`config.mk`:
```
export PLATFORM = ihp-sg13g2
export DESIGN_NAME = multicycle_control_unit_flat
export DESIGN_NICKNAME = d
export VERILOG_FILES = /design/src/rtl/multicycle_control_unit_if.sv /design/src/rtl/multicycle_control_unit.sv /design/src/flat_wrapper.sv
export SDC_FILE = /design/constraint.sdc
export NUM_CORES = 1
export LEC_CHECK = 0
export ABC_AREA = 1
export BUFFER_PORTS_ARGS = -buffer_cell sg13g2_buf_2
export CAP_MARGIN = 15
export CORE_AREA = 18 18 90 93
export CTS_BUF_LIST = sg13g2_buf_4 sg13g2_buf_8 sg13g2_buf_16
export DETAILED_ROUTE_END_ITERATION = 10
export DIE_AREA = 0 0 108 111
export PLACE_DENSITY = 0.9
export SETUP_SLACK_MARGIN = 0.2
export SYNTH_ARGS = -nofsm -noshare
export SYNTH_HDL_FRONTEND = slang
export SYNTH_SLANG_ARGS = --single-unit
export TNS_END_PERCENT = 100
```
`constraint.sdc`:
```
create_clock -name clk -period 1.3 [get_ports clk]
set_input_delay 0.195 -clock clk [delete_from_list [all_inputs] [get_ports clk]]
set_output_delay 0.195 -clock clk [all_outputs]
set_load 0.01 [all_outputs]
```
`src/rtl/multicycle_control_unit_if.sv`:
```
// Control-side bundle of the multi-cycle control unit: memory handshake in,
// datapath selects, strobes and status out.
interface multicycle_control_unit_if #(
    parameter int OPCODE_WIDTH = 3,
    parameter int COUNT_WIDTH  = 16
);
    logic [OPCODE_WIDTH-1:0] opcode;
    logic                    memReady;
    logic                    aluSelect;
    logic                    regSelect;
    logic                    immSelect;
    logic                    dataSelect;
    logic                    muxSelect;
    logic                    jumpSelect;
    logic                    memRead;
    logic                    memWrite;
    logic                    irWrite;
    logic                    pcWrite;
    logic                    regWrite;
    logic                    trap;
    logic [2:0]              state;
    logic [COUNT_WIDTH-1:0]  instrCount;

    // The control unit itself.
    modport master (
        input  opcode, memReady,
        output aluSelect, regSelect, immSelect, dataSelect, muxSelect, jumpSelect,
        output memRead, memWrite, irWrite, pcWrite, regWrite,
        output trap, state, instrCount
    );

    // The memory/datapath side that consumes the controls.
    modport slave (
        output opcode, memReady,
        input  aluSelect, regSelect, immSelect, dataSelect, muxSelect, jumpSelect,
        input  memRead, memWrite, irWrite, pcWrite, regWrite,
        input  trap, state, instrCount
    );
endinterface

```
`src/rtl/multicycle_control_unit.sv`:
```
// Multi-cycle control unit: walks each instruction through
// FETCH/DECODE/EXECUTE/MEMORY/WRITEBACK, waits on memReady with an optional
// timeout that traps, and counts retired instructions.
module multicycle_control_unit #(
    parameter int OPCODE_WIDTH = 3,
    parameter int MEM_TIMEOUT  = 16,
    parameter int COUNT_WIDTH  = 16
) (
    input  logic                    clk,
    input  logic                    reset,
    multicycle_control_unit_if.master bus
);
    // Wide enough to hold MEM_TIMEOUT-1, the largest value ever stored.
    localparam int WAIT_WIDTH = (MEM_TIMEOUT > 2) ? $clog2(MEM_TIMEOUT) : 1;

    typedef enum logic [2:0] {
        FETCH     = 3'd0,
        DECODE    = 3'd1,
        EXECUTE   = 3'd2,
        MEMORY    = 3'd3,
        WRITEBACK = 3'd4,
        TRAP      = 3'd5
    } stateType;

    stateType                stateReg, stateNext;
    logic [OPCODE_WIDTH-1:0] irReg, irNext;
    logic [WAIT_WIDTH-1:0]   waitCountReg, waitCountNext;
    logic [COUNT_WIDTH-1:0]  instrCountReg, instrCountNext;

    logic [2:0] op;
    logic       upperBits;
    logic       timeoutHit;
    logic       isNop, isLw, isSw, isJump, isAdd, isAddi, isSub, isLegal;

    // Raw controls before the reset override.
    logic aluRaw, regRaw, immRaw, dataRaw, muxRaw, jumpRaw;
    logic memReadRaw, memWriteRaw, irWriteRaw, pcWriteRaw, regWriteRaw;
    logic retire;

    assign op = irReg[2:0];

    // Any set bit above the 3-bit opcode field makes the instruction illegal.
    generate
        if (OPCODE_WIDTH > 3) begin : gUpperBits
            assign upperBits = |irReg[OPCODE_WIDTH-1:3];
        end else begin : gNoUpperBits
            assign upperBits = 1'b0;
        end
    endgenerate

    // A timeout of zero means wait for memory forever.
    generate
        if (MEM_TIMEOUT > 0) begin : gTimeout
            assign timeoutHit = !bus.memReady &&
                                (waitCountReg == WAIT_WIDTH'(MEM_TIMEOUT - 1));
        end else begin : gNoTimeout
            assign timeoutHit = 1'b0;
        end
    endgenerate

    assign isNop   = (op == 3'b000);
    assign isLw    = (op == 3'b001);
    assign isSw    = (op == 3'b010);
    assign isJump  = (op == 3'b011);
    assign isAdd   = (op == 3'b100);
    assign isAddi  = (op == 3'b101);
    assign isSub   = (op == 3'b110);
    assign isLegal = !upperBits && (op != 3'b111);

    // Next-state, control decode and bookkeeping for the current cycle.
    always_comb begin
        stateNext   = stateReg;
        irNext      = irReg;
        aluRaw      = 1'b0;
        regRaw      = 1'b0;
        immRaw      = 1'b0;
        dataRaw     = 1'b0;
        muxRaw      = 1'b0;
        jumpRaw     = 1'b0;
        memReadRaw  = 1'b0;
        memWriteRaw = 1'b0;
        irWriteRaw  = 1'b0;
        pcWriteRaw  = 1'b0;
        regWriteRaw = 1'b0;
        retire      = 1'b0;

        // ALU/register/immediate selects follow the instruction once it is past decode.
        if (stateReg == EXECUTE || stateReg == MEMORY || stateReg == WRITEBACK) begin
            aluRaw = isSub;
            regRaw = isAdd || isSub;
            immRaw = isLw || isSw || isAddi;
        end

        case (stateReg)
            FETCH: begin
                memReadRaw = 1'b1;
                if (bus.memReady) begin
                    irNext     = bus.opcode;
                    irWriteRaw = 1'b1;
                    pcWriteRaw = 1'b1;
                    stateNext  = DECODE;
                end else if (timeoutHit) begin
                    stateNext = TRAP;
                end
            end
            DECODE: begin
                if (!isLegal) begin
                    stateNext = TRAP;
                end else if (isNop) begin
                    stateNext = FETCH;
                    retire    = 1'b1;
                end else begin
                    stateNext = EXECUTE;
                end
            end
            EXECUTE: begin
                if (isJump) begin
                    pcWriteRaw = 1'b1;
                    jumpRaw    = 1'b1;
                    stateNext  = FETCH;
                    retire     = 1'b1;
                end else if (isLw || isSw) begin
                    stateNext = MEMORY;
                end else if (isAdd || isAddi || isSub) begin
                    stateNext = WRITEBACK;
                end else begin
                    stateNext = FETCH;
                end
            end
            MEMORY: begin
                muxRaw      = 1'b1;
                immRaw      = 1'b1;
                memReadRaw  = isLw;
                memWriteRaw = isSw;
                if (bus.memReady) begin
                    if (isLw) begin
                        stateNext = WRITEBACK;
                    end else begin
                        stateNext = FETCH;
                        retire    = isSw;
                    end
                end else if (timeoutHit) begin
                    stateNext = TRAP;
                end
            end
            WRITEBACK: begin
                regWriteRaw = 1'b1;
                dataRaw     = isLw;
                stateNext   = FETCH;
                retire      = 1'b1;
            end
            TRAP: begin
                stateNext = TRAP;
            end
            default: begin
                stateNext = TRAP;
            end
        endcase

        // Count only consecutive stalled cycles within one FETCH or MEMORY visit.
        waitCountNext = '0;
        if (MEM_TIMEOUT > 0 && (stateReg == FETCH || stateReg == MEMORY) &&
            !bus.memReady && stateNext == stateReg) begin
            waitCountNext = waitCountReg + WAIT_WIDTH'(1);
        end

        instrCountNext = retire ? instrCountReg + COUNT_WIDTH'(1) : instrCountReg;
    end

    // State, instruction register and counters; reset abandons any instruction.
    always_ff @(posedge clk) begin
        if (reset) begin
            stateReg      <= FETCH;
            irReg         <= '0;
            waitCountReg  <= '0;
            instrCountReg <= '0;
        end else begin
            stateReg      <= stateNext;
            irReg         <= irNext;
            waitCountReg  <= waitCountNext;
            instrCountReg <= instrCountNext;
        end
    end

    // Reset silences every strobe and select in the same cycle it is asserted.
    always_comb begin
        bus.aluSelect  = aluRaw      && !reset;
        bus.regSelect  = regRaw      && !reset;
        bus.immSelect  = immRaw      && !reset;
        bus.dataSelect = dataRaw     && !reset;
        bus.muxSelect  = muxRaw      && !reset;
        bus.jumpSelect = jumpRaw     && !reset;
        bus.memRead    = memReadRaw  && !reset;
        bus.memWrite   = memWriteRaw && !reset;
        bus.irWrite    = irWriteRaw  && !reset;
        bus.pcWrite    = pcWriteRaw  && !reset;
        bus.regWrite   = regWriteRaw && !reset;
        bus.trap       = (stateReg == TRAP);
        bus.state      = stateReg;
        bus.instrCount = instrCountReg;
    end
endmodule

```
`src/flat_wrapper.sv`:
```
// flat-port wrapper written by rule: the top's interface ports become plain ports
module multicycle_control_unit_flat 
#(
    parameter int OPCODE_WIDTH = 3,
    parameter int MEM_TIMEOUT  = 16,
    parameter int COUNT_WIDTH  = 16
)
  (clk, reset, bus_opcode, bus_memReady, bus_aluSelect, bus_regSelect, bus_immSelect, bus_dataSelect, bus_muxSelect, bus_jumpSelect, bus_memRead, bus_memWrite, bus_irWrite, bus_pcWrite, bus_regWrite, bus_trap, bus_state, bus_instrCount);
  multicycle_control_unit_if #(.OPCODE_WIDTH(OPCODE_WIDTH), .COUNT_WIDTH(COUNT_WIDTH)) bus_i ();
  input  logic clk;
  input  logic reset;
  input wire logic [$bits(bus_i.opcode)-1:0] bus_opcode;
  input wire logic [$bits(bus_i.memReady)-1:0] bus_memReady;
  output wire logic [$bits(bus_i.aluSelect)-1:0] bus_aluSelect;
  output wire logic [$bits(bus_i.regSelect)-1:0] bus_regSelect;
  output wire logic [$bits(bus_i.immSelect)-1:0] bus_immSelect;
  output wire logic [$bits(bus_i.dataSelect)-1:0] bus_dataSelect;
  output wire logic [$bits(bus_i.muxSelect)-1:0] bus_muxSelect;
  output wire logic [$bits(bus_i.jumpSelect)-1:0] bus_jumpSelect;
  output wire logic [$bits(bus_i.memRead)-1:0] bus_memRead;
  output wire logic [$bits(bus_i.memWrite)-1:0] bus_memWrite;
  output wire logic [$bits(bus_i.irWrite)-1:0] bus_irWrite;
  output wire logic [$bits(bus_i.pcWrite)-1:0] bus_pcWrite;
  output wire logic [$bits(bus_i.regWrite)-1:0] bus_regWrite;
  output wire logic [$bits(bus_i.trap)-1:0] bus_trap;
  output wire logic [$bits(bus_i.state)-1:0] bus_state;
  output wire logic [$bits(bus_i.instrCount)-1:0] bus_instrCount;
  assign bus_i.opcode = bus_opcode;
  assign bus_i.memReady = bus_memReady;
  assign bus_aluSelect = bus_i.aluSelect;
  assign bus_regSelect = bus_i.regSelect;
  assign bus_immSelect = bus_i.immSelect;
  assign bus_dataSelect = bus_i.dataSelect;
  assign bus_muxSelect = bus_i.muxSelect;
  assign bus_jumpSelect = bus_i.jumpSelect;
  assign bus_memRead = bus_i.memRead;
  assign bus_memWrite = bus_i.memWrite;
  assign bus_irWrite = bus_i.irWrite;
  assign bus_pcWrite = bus_i.pcWrite;
  assign bus_regWrite = bus_i.regWrite;
  assign bus_trap = bus_i.trap;
  assign bus_state = bus_i.state;
  assign bus_instrCount = bus_i.instrCount;
  multicycle_control_unit #(.OPCODE_WIDTH(OPCODE_WIDTH), .MEM_TIMEOUT(MEM_TIMEOUT), .COUNT_WIDTH(COUNT_WIDTH)) u_core (.clk(clk), .reset(reset), .bus(bus_i));
endmodule
```
# Word-level counts from Yosys, hierarchy flattened
# Index checks and enable logic that the tools add are counted.
[word_totals]
out_inout_bits = 31
inputBits = 6
regBits = 26
word_cells = 78
[classes]
add_sub_neg = 2
n_eq_ne = 14
muxes = 29
reduce_logical = 28
bitwise = 1
[ops]
columns = ["cell", "n"]
rows = [
  ["two-way mux 3 bit", 8],
  ["adder 16 x 1 -> 16 bit (second input constant)", 1],
  ["two-way mux 1 bit", 16],
  ["== test 3 bit (second input constant)", 5],
  ["one-hot mux 3 bit (5 select lines)", 1],
  ["logical AND 1 bit", 14],
  ["== test 3 x 2 -> 1 bit (second input constant)", 4],
  ["logical OR 1 bit", 8],
  ["== test 3 x 1 -> 1 bit (second input constant)", 2],
  ["logical NOT 3 bit", 2],
  ["adder 4 x 1 -> 4 bit (second input constant)", 1],
  ["== test 4 bit (second input constant)", 1],
  ["one-hot mux 1 bit (2 select lines)", 2],
  ["one-hot mux 1 bit (4 select lines)", 1],
  ["== test 3 bit", 1],
  ["inequality test 3 bit (second input constant)", 1],
  ["logical NOT 1 bit", 2],
  ["two-way mux 2 bit", 1],
  ["AND reduction 2 bit", 1],
  ["OR reduction 2 bit", 1],
  ["NOT 1 bit", 1],
]

# Longest topological paths before layout
# Gate-level depths: netlist of the first run.
[depth]
depth_word = 11
mapped_depth = 13
depth_no_buf = 13

# Least setup slack after synthesis of the first run
# No wires, ideal clock.
[synth_path]
kind = "flip-flop to flip-flop"
from = "register u_core.stateReg[1] (netlist: u_core.bus.state[1])"
to = "register u_core.instrCountReg[5] (netlist: u_core.bus.instrCount[5])"
required_ns = 1.176
path_stages_with_launch = 13
setup_ns = 0.124
arrival_time_ns = 1.099
n_path_buf = 0
synth_period_minus_slack_ns = 1.223
path_slack_ns = 0.077
cell_sequence = "dfrbpq_1 -> inv_4 -> nor2_2 -> nand2_2 -> nor3_1 -> nor2b_1 -> nand2_2 -> nand2_2 -> nor3_2 -> nand2_2 -> nor2b_2 -> and2_1 -> nor3_2"
[synth_via]
elab_chain_cells = 2
word_cells_on_any_way = 5
cone_classes = "4 x eq/ne; 1 x mux"
[synth_rtl]
columns = ["item", "line_no", "source"]
rows = [
  ["start: declaration", "multicycle_control_unit.sv:25", "stateType stateReg, stateNext;"],
  ["start signal: assignment", "multicycle_control_unit.sv:178", "stateReg <= stateNext;"],
  ["== test 3 bit, or another cell as far along", "multicycle_control_unit.sv:94", "case (stateReg)"],
  ["one-hot mux 1 bit (4 select lines) (*)", "multicycle_control_unit.sv:94", ""],
  ["end signal: assignment", "multicycle_control_unit.sv:181", "instrCountReg <= instrCountNext;"],
  ["end: declaration", "multicycle_control_unit.sv:28", "logic [COUNT_WIDTH-1:0] instrCountReg, instrCountNext;"],
]
# Every way passes the cells marked *; elsewhere a longest branch is shown, timed or not.
# A chain may end at the register's enable or synchronous reset.

# Final worst setup path of the first run
# Ends and elaborated chain as after synthesis.

==> results of run 1 <==
## placed cells by master, fill, tap and decap left out
| master | synthesis | routed |
|---|---|---|
| inv_4 | 1 | 2 |
| nand2b_1 | 1 | 1 |
| buf_8 | 0 | 1 |
| buf_2 | 0 | 45 |
| nor2_1 | 34 | 19 |
| nand2b_2 | 1 | 1 |
| a21oi_2 | 0 | 6 |
| nand4_1 | 2 | 2 |
| dfrbpq_1 | 26 | 13 |
| nand2_2 | 7 | 17 |
| tiehi | 1 | 26 |
| buf_4 | 0 | 6 |
| inv_1 | 26 | 20 |
| nand3_1 | 4 | 4 |
| xor2_1 | 1 | 1 |
| buf_1 | 3 | 56 |
| dfrbpq_2 | 0 | 13 |
| nand2_1 | 27 | 17 |
| nand3b_1 | 1 | 1 |
| and2_1 | 2 | 2 |
| a21oi_1 | 13 | 7 |
| o21ai_1 | 7 | 7 |
| nor3_2 | 3 | 18 |
| a22oi_1 | 1 | 1 |
| inv_2 | 1 | 9 |
| nor3_1 | 23 | 8 |
| a221oi_1 | 1 | 1 |
| nor2b_2 | 4 | 6 |
| nor2_2 | 2 | 17 |
| xnor2_1 | 2 | 2 |
## final cells by class
type / instances / share of cell area [%]
Clock buffer: 5 / 1.780
Clock inverter: 3 / 0.4005
Inverter: 28 / 4.406
Multi-Input combinational cell: 138 / 36.05
Sequential cell: 26 / 31.82
Tie cell: 26 / 4.628
Timing Repair Buffer: 103 / 20.92
## worst min-delay path, stage by stage
cell and delay (ns):
buf_2 0.06, o21ai_1 0.08, a21oi_1 0.03
## state kept, by name, indices dropped and copies added (netlist names)
signal	flops
u_core.irReg	3
u_core.bus.instrCount	16
u_core.waitCountReg	4
u_core.bus.state	3
## worst paths after layout
| check | from | endpoint | slack [ns] | cells past startpoint |
|---|---|---|---|---|
| setup / recovery | u_core.bus.state[1] | u_core.bus.instrCount[5] | -0.004 | 12 |
| hold / removal | bus_opcode[0] | u_core.irReg[0] | 0.19 | 3 |
| setup reg to reg | u_core.bus.state[1] | u_core.bus.instrCount[5] | -0.004 | 12 |
| hold reg to reg | u_core.bus.instrCount[6] | u_core.bus.instrCount[6] | 0.30 | 2 |
## repair_timing
action | in CTS | in global routing
pin swaps | 16 | 24
gates resized for setup | 25 | 40
endpoints found under the hold margin | 0 | 0
setup endpoints to repair | 26 | 34
setup buffers | 30 | 28
cloned | 0 | 0
## per-stage QoR
step	cells	setup WS, ns	power, mW	utilization, %	setup TNS, ns
6_report	329	-0.004470	1.741	79.37	-0.004470
3_3_place_gp	263	0.04268	1.312	64.29	0
4_1_cts	301	0.07154	1.675	72.31	0
3_5_place_dp	263	0.01305	1.316	64.29	0
5_1_grt	329	-0.09151	1.808	79.37	-0.5887
2_1_floorplan	221	0.1156	1.255	-	0
## per-layer routing
metal	up-vias	global-route usage (%)	share of wire [%]
Metal1	891	-	-
Metal2	805	22.04	55
Metal3	95	9.059	37
Metal4	0	0	8.2
Metal5	-	0	0
## cell families after synthesis
family,after synthesis,share of synthesized area [%]
simple gates,113,36.39
buf+inv,31,6.739
flops,26,47.31
compound gates,22,7.681
xor+xnor,3,1.617
other cells,1,0.2695
## power groups by stage
stage,clock network [mW],logic (mW),registers (mW)
floorplan,0,0.104,1.15
detailed placement,0,0.164,1.15
CTS,0.338,0.199,1.14
global placement,0,0.160,1.15
global route,0.374,0.293,1.14
finish,0.334,0.267,1.14
==> results.yml, run 1 <==
outcome:
  status: "complete, but fails checks"
  violations: "negative setup slack"
critical_path:
  crit_arrival_ns: 1.38
  end_kind: "flop"
  critPathMaxStageDelay_ns: 0.22
  critPathBufInv: 1
  crit_family: "simple AND/OR/NAND/NOR gates"
  required_ns: 1.38
  crit_path_start_kind: "flop"
  worst-setup-path-type: "reg2reg"
  crit_chain: "inv_4, nor2_2, nand2_2, nor2b_2, a22oi_1, nand2_2, nand2_2, nor3_2, nand2_2, nor2b_2, nor2_1, nor3_2"
  worst_path_most_repeated_cell: "nand2_2"
  crit_fanout: 4
  cpMaxStageDelayCell: "dfrbpq_2"
clock_network:
  cts_root_buf: "buf_4"
  postCtsHoldBufs: 0
  clk_latency_ns: 0.20
  cts_buffer_depth: 2
  cts_buffers: 5
  cts_max_level: 2
  clk_pin_slew_ns: 0.05
  cts_tree: "built"
  cts_sinks: 26
timing:
  fmax_mhz: 766.6
  period_minus_slack_ns: 1.304
  setup_viol: 1
  drv_fanout: 0
  fin_crit_sh_pct: 100.3
  clock-skew-final_ns: 0.005621
  fin_ws_ns: -0.004470
  slew_headroom_pct: 91.23
  whs_ns: 0.1942
  finalHoldViolCount: 0
  worst_pin_slew_ns: 0.2198
  drv_slew: 0
  rsz0062_at_grt: "yes"
finish:
  area_delta_synth_final_pct: 51.42
  nets: 334
  diodes: 0
  fin_area_mm2: 0.004077
  seq_area_mm2: 0.001297
  fillers: 199
  layout-drive-gt1-share_pct: 42.86
  multi_input_area_mm2: 0.001470
floorplan:
  chipHeight_um: 111
  die_w_um: 108
  ios: 37
  nWellTaps: 0
  rows: 19
  core_mm2: 0.005137
  die_area_mm2: 0.01199
  initial_core_util_pct: 52.42
logic_synthesis:
  seq_area_frac_synth_pct: 47.31
  yosysUniqueCellTypes: 26
  netlist.area_leader.share_pct: 47.31
  yosysMostFrequentCell: "nor2_1"
  ys_warn_count: 1
  synth.avg_cell_area_um2: 13.74
  synthTopCellsByCount: "34 x nor2_1, 27 x nand2_1, 26 x dfrbpq_1, 26 x inv_1, 23 x nor3_1"
  ys_seq_elements: 26
  postSynthCellCount: 196
  synth-main-ff-cell: "dfrbpq_1"
  synth.largest_area_cell: "dfrbpq_1"
  synthTopCellsByArea: "dfrbpq_1 47%, nor2_1 9.2%, nor3_1 7.7%"
  synth_area_mm2: 0.002693
placed_design:
  portBuffers: 36
  placed_area_mm2: 0.003302
  gp_congestion: 0.5287
  hpwlAfterDp_mm: 4.190
global_routing:
  grt_pass1_wl_mm: 9.604
  grt_pass1_vias: 1530
  grt_remaining_overflow: 0
  grt_use_total_pct: 7.267
  grt_max_degree: 9
  antenna_found_initial: 0
pwr:
  p_leak_nw: 97.52
  pwr-share-seq_pct: 65.5
  p_comb_share_pct: 15.3
  p_per_area_mw_per_mm2: 427.1
  net-switching-power_mw: 0.3663
  power.internal_mw: 1.375
  peakVddDrop_v: 0.003251
  sw_frac_of_total_pct: 21.03
  clkPwrFrac_pct: 19.2
detailed_routing:
  drt-total-wl_mm: 6.858
  vias_per_cell: 5.444
  drt-initial-drc-count: 133
  dr.pass1.iters: 4
  wl_metal3_mm: 2.537
  drt-metal2-wl_mm: 3.762
  drc: 0
  vias: 1791
  metal4_wirelength_um: 559
  wire_per_inst_um: 20.84
  final_antenna_net_count: 0
min_path:
  min_path_type: "in2reg"
run:
  drv_cap: 0
Note: power is estimated with default switching activity, not from simulation.
==> run 2, diff against run 1 <==
- CTS_BUF_LIST: sg13g2_buf_4 sg13g2_buf_8 sg13g2_buf_16 -> default
==> results.yml, run 2 (same netlist as run 1, synthesis figures left out) <==
detailed_routing:
  vias_per_cell: 5.423
  wire_per_inst_um: 21.91
  drc: 0
  final_antenna_net_count: 0
  dr.pass1.iters: 4
  drt-initial-drc-count: 172
  drt-total-wl_mm: 7.098
  vias: 1757
pwr:
  fin_total_pwr_mw: 1.757
  peakVddDrop_v: 0.003740
  p_per_area_mw_per_mm2: 430.9
  p_leak_nw: 97.18
timing:
  slew_headroom_pct: 91.62
  worst_pin_slew_ns: 0.2102
  drv_fanout: 0
  drv_slew: 0
  setup_tns_ns: -0.1110
  fin_crit_sh_pct: 102.8
  fin_ws_ns: -0.03617
  setup_viol: 8
  period_minus_slack_ns: 1.336
  finalHoldViolCount: 0
  whs_ns: 0.2029
  clock-skew-final_ns: 0.007464
  fmax_mhz: 748.4
  rsz0062_at_grt: "yes"
finish:
  final_common_cell: "buf_2"
  fin_util_pct: 79.37
  nets: 329
  area_delta_synth_final_pct: 51.42
  largest_register_ffs: 16
  diodes: 0
  layout_common_cells: "48 x buf_2, 46 x buf_1, 26 x tiehi"
  fillers: 202
  layout-drive-gt1-share_pct: 43.52
critical_path:
  crit_arrival_ns: 1.41
  worst-setup-path-type: "reg2reg"
  crit_fanout: 4
  required_ns: 1.37
  reg2reg_slack_ns: -0.04
  crit_path_start_kind: "flop"
  end_kind: "flop"
clock_network:
  cts_sinks: 26
  clk_latency_ns: 0.20
  cts_buffer_depth: 2
  cts_root_buf: "buf_4"
  clk_pin_slew_ns: 0.05
  cts_tree: "built"
  cts_max_level: 2
  cts_buffers: 5
  postCtsHoldBufs: 0
global_routing:
  grt_pass1_vias: 1558
  grt_use_total_pct: 7.353
  grt_remaining_overflow: 0
  grt_max_degree: 9
  antenna_found_initial: 0
  grt_pass1_wl_mm: 9.727
placed_design:
  portBuffers: 36
  gp_congestion: 0.5287
  hpwlAfterDp_mm: 4.190
  dp_slack_ns: 0.01305
floorplan:
  initial_core_util_pct: 52.42
  die_area_mm2: 0.01199
  core_mm2: 0.005137
  nWellTaps: 0
  ios: 37
  chipHeight_um: 111
  rows: 19
  die_w_um: 108
run:
  drv_cap: 0
outcome:
  violations: "negative setup slack"
  status: "complete, but fails checks"
min_path:
  min_path_type: "in2reg"
==> run 2: repair_timing <==
action                                  CTS  global route
endpoints found under the setup margin   26            36
setup buffers                            32            21
cloned                                    0             0
gates resized for setup                  24            43
pin swaps                                14            30
==> run 2: routing by layer <==
layer / wire (µm) / global-route usage, %
Metal5: 0 / 0
Metal4: 461 / 0.5315
Metal3: 2597 / 9.088
Metal2: 4039 / 21.87
==> run 2: area by class of cell <==
class,instances,area [µm²],share of cell area [%]
multi-input cells,138,1461,35.83
repair buffers,98,870.9,21.36
tie cells,26,188.7,4.628
inverters,28,170.6,4.183
flip-flops and latches,26,1295,31.78
clock buffers,6,79.83,1.958
clock inverters,2,10.89,0.2670
==> run 2: report_power, final <==
group,switching [mW],internal [mW]
registers,0.0227,1.12
logic,0.164,0.114
clock network,0.181,0.156
==> run 2: path summary, 6_finish.rpt <==
check                          from                   endpoint  cells past startpoint
min                   bus_opcode[0]            u_core.irReg[0]                      3
min reg2reg  u_core.waitCountReg[0]     u_core.waitCountReg[0]                      1
max             u_core.bus.state[1]  u_core.bus.instrCount[11]                     12
max reg2reg     u_core.bus.state[1]  u_core.bus.instrCount[11]                     12
==> run 2: worst max-delay path: stages, from the launching register on <==
cell and delay [ns]:
dfrbpq_2 0.24, inv_4 0.04, nor2_2 0.10, nand2_2 0.09, nor3_2 0.13, nor2b_2 0.06
nand2_2 0.06, nand2b_2 0.07, nor2b_2 0.07, nand2_2 0.06, nor2_2 0.10, a21oi_1 0.11
nor3_2 0.07
==> run 2: metrics by stage <==
step,cell area [µm²],cells
6_report,4077,324
5_1_grt,4077,324
4_1_cts,3738,303
3_5_place_dp,3302,263
3_3_place_gp,3302,263
2_1_floorplan,2932,221
==> run 3, diff against run 2 <==
- CORE_AREA: 18 18 90 93 -> 18 18 133 90
- DIE_AREA: 0 0 108 111 -> 0 0 151 108
- PLACE_DENSITY: 0.9 -> 0.66
==> results.yml, run 3 (same netlist as run 1, synthesis figures left out) <==
critical_path:
  reg2regPathDepth: 14
  reg2reg_slack_ns: 0.04
  worst_path_most_repeated_cell: "buf_2"
  cpMaxStageDelayCell: "dfrbpq_2"
  crit_path_start_kind: "flop"
  r2r-start: "u_core.bus.state[1]"
  crit_fanout: 3
  r2r-end: "u_core.bus.instrCount[7]"
  required_ns: 1.11
  crit_arrival_ns: 1.09
  worst-setup-path-type: "reg2out"
  critPathMaxStageDelay_ns: 0.22
  crit_chain: "inv_4, nor2_2, nand2_2, buf_2, buf_8, buf_1, nor3_2, buf_2"
  end_kind: "primary output"
outcome:
  status: "finished clean"
placed_design:
  dp_slack_ns: 0.03229
  gp_congestion: 0.5139
  hpwlAfterDp_mm: 4.497
  dp_cells: 270
  portBuffers: 36
timing:
  fmax_mhz: 777.8
  clock-skew-final_ns: 0.006476
  drv_fanout: 0
  slew_headroom_pct: 92.29
  drv_slew: 0
  finalHoldViolCount: 0
  whs_ns: 0.1889
  setup_viol: 0
  worst_pin_slew_ns: 0.1933
  fin_crit_sh_pct: 98.89
  fin_ws_ns: 0.01438
  rsz0062_at_grt: "yes"
  period_minus_slack_ns: 1.286
detailed_routing:
  dr.pass1.iters: 4
  vias_per_cell: 5.025
  drt-initial-drc-count: 69
  vias: 1633
  drc: 0
  drt-total-wl_mm: 6.509
  final_antenna_net_count: 0
  wire_per_inst_um: 20.03
clock_network:
  cts_sinks: 26
  cts_buffer_depth: 2
  cts_tree: "built"
  cts_buffers: 5
  postCtsHoldBufs: 0
  clk_latency_ns: 0.20
  cts_root_buf: "buf_4"
  cts_max_level: 2
  clk_pin_slew_ns: 0.05
global_routing:
  grt_remaining_overflow: 0
  grt_use_total_pct: 5.334
  antenna_found_initial: 0
  grt_max_degree: 9
  grt_pass1_vias: 1609
  grt_pass1_wl_mm: 10.04
finish:
  layout_common_cells: "50 x buf_1, 45 x buf_2, 26 x tiehi"
  diodes: 0
  largest_register_ffs: 16
  layout-drive-gt1-share_pct: 45.54
  area_delta_synth_final_pct: 52.49
  fillers: 478
  stdcell_count: 325
  nets: 330
  final_common_cell: "buf_1"
  fin_util_pct: 52.60
floorplan:
  rows: 18
  chipHeight_um: 108
  initial_core_util_pct: 34.50
  die_area_mm2: 0.01631
  die_w_um: 151
  nWellTaps: 0
  core_mm2: 0.007806
  ios: 37
pwr:
  net-switching-power_mw: 0.3650
  peakVddDrop_v: 0.006220
  power.internal_mw: 1.383
  pwr-share-seq_pct: 65.2
  sw_frac_of_total_pct: 20.87
  fin_total_pwr_mw: 1.749
  p_per_area_mw_per_mm2: 425.8
  clkPwrFrac_pct: 19.6
  p_leak_nw: 248.3
  p_comb_share_pct: 15.2
min_path:
  hold_path_end: "u_core.irReg[2]"
  hp-start: "bus_opcode[2]"
  min_path_type: "in2reg"
  whs_path_depth: 3
run:
  drv_cap: 0
==> run 3: cell types whose count changed in the layout (fill, tap and decap cells not counted), sizes merged <==
cell	delta
buf	+1
==> run 3: power by group through the flow <==
stage	Sequential (mW)	Clock (mW)	Combinational, mW
floorplan	1.15	0	0.104
global placement	1.15	0	0.170
detailed placement	1.15	0	0.171
CTS	1.13	0.354	0.211
global route	1.14	0.393	0.293
finish	1.14	0.343	0.266
==> run 3: timing repair <==
action,4_1_cts,5_1_grt
setup endpoints to repair,28,35
pin swaps,18,24
setup buffers,31,16
resized for setup,23,50
==> run 3: metal layers <==
metal / track usage (%) / up-vias / routed length [µm]
Metal4: 0 / 2 / 153
Metal5: 0 / - / 3
Metal1: - / 883 / -
Metal2: 11.82 / 706 / 3294
Metal3: 9.667 / 42 / 3057
==> run 3: how the worst max path moves through the flow <==
stage	from	end	slack, ns	cells after the start
after floorplan	u_core.bus.state[1]	u_core.bus.instrCount[5]	0.12	12
after global placement	u_core.bus.state[2]	u_core.waitCountReg[1]	0.03	10
after detailed placement	u_core.bus.state[2]	u_core.waitCountReg[1]	0.03	10
after CTS	u_core.bus.state[1]	bus_aluSelect	0.07	7
after global routing	u_core.bus.state[1]	u_core.bus.instrCount[11]	-0.04	13
final	u_core.bus.state[1]	bus_memWrite	0.01	8
==> run 3: layout make-up <==
type | instances | area (µm²) | area share, %
multi-input combinational | 138 | 1486 | 36.19
timing repair buffer | 99 | 863.7 | 21.03
inverter | 28 | 181.4 | 4.419
sequential | 26 | 1295 | 31.55
tie | 26 | 188.7 | 4.596
clock buffer | 6 | 79.83 | 1.944
clock inverter | 2 | 10.89 | 0.2651
==> run 3: worst max-delay path, delay by kind of cell, from the launching register on <==
kind                   cells  cell delay, ns
buffers and inverters      5            0.40
DFF                        1            0.22
and+or+nand+nor            3            0.27
==> run 3: through the flow <==
| stage | cell area, µm² | TNS (ns) |
|---|---|---|
| 2_1_floorplan | 2932 | 0 |
| 3_3_place_gp | 3353 | 0 |
| 3_5_place_dp | 3353 | 0 |
| 4_1_cts | 3788 | 0 |
| 5_1_grt | 4106 | -0.1763 |
| 6_report | 4106 | 0 |
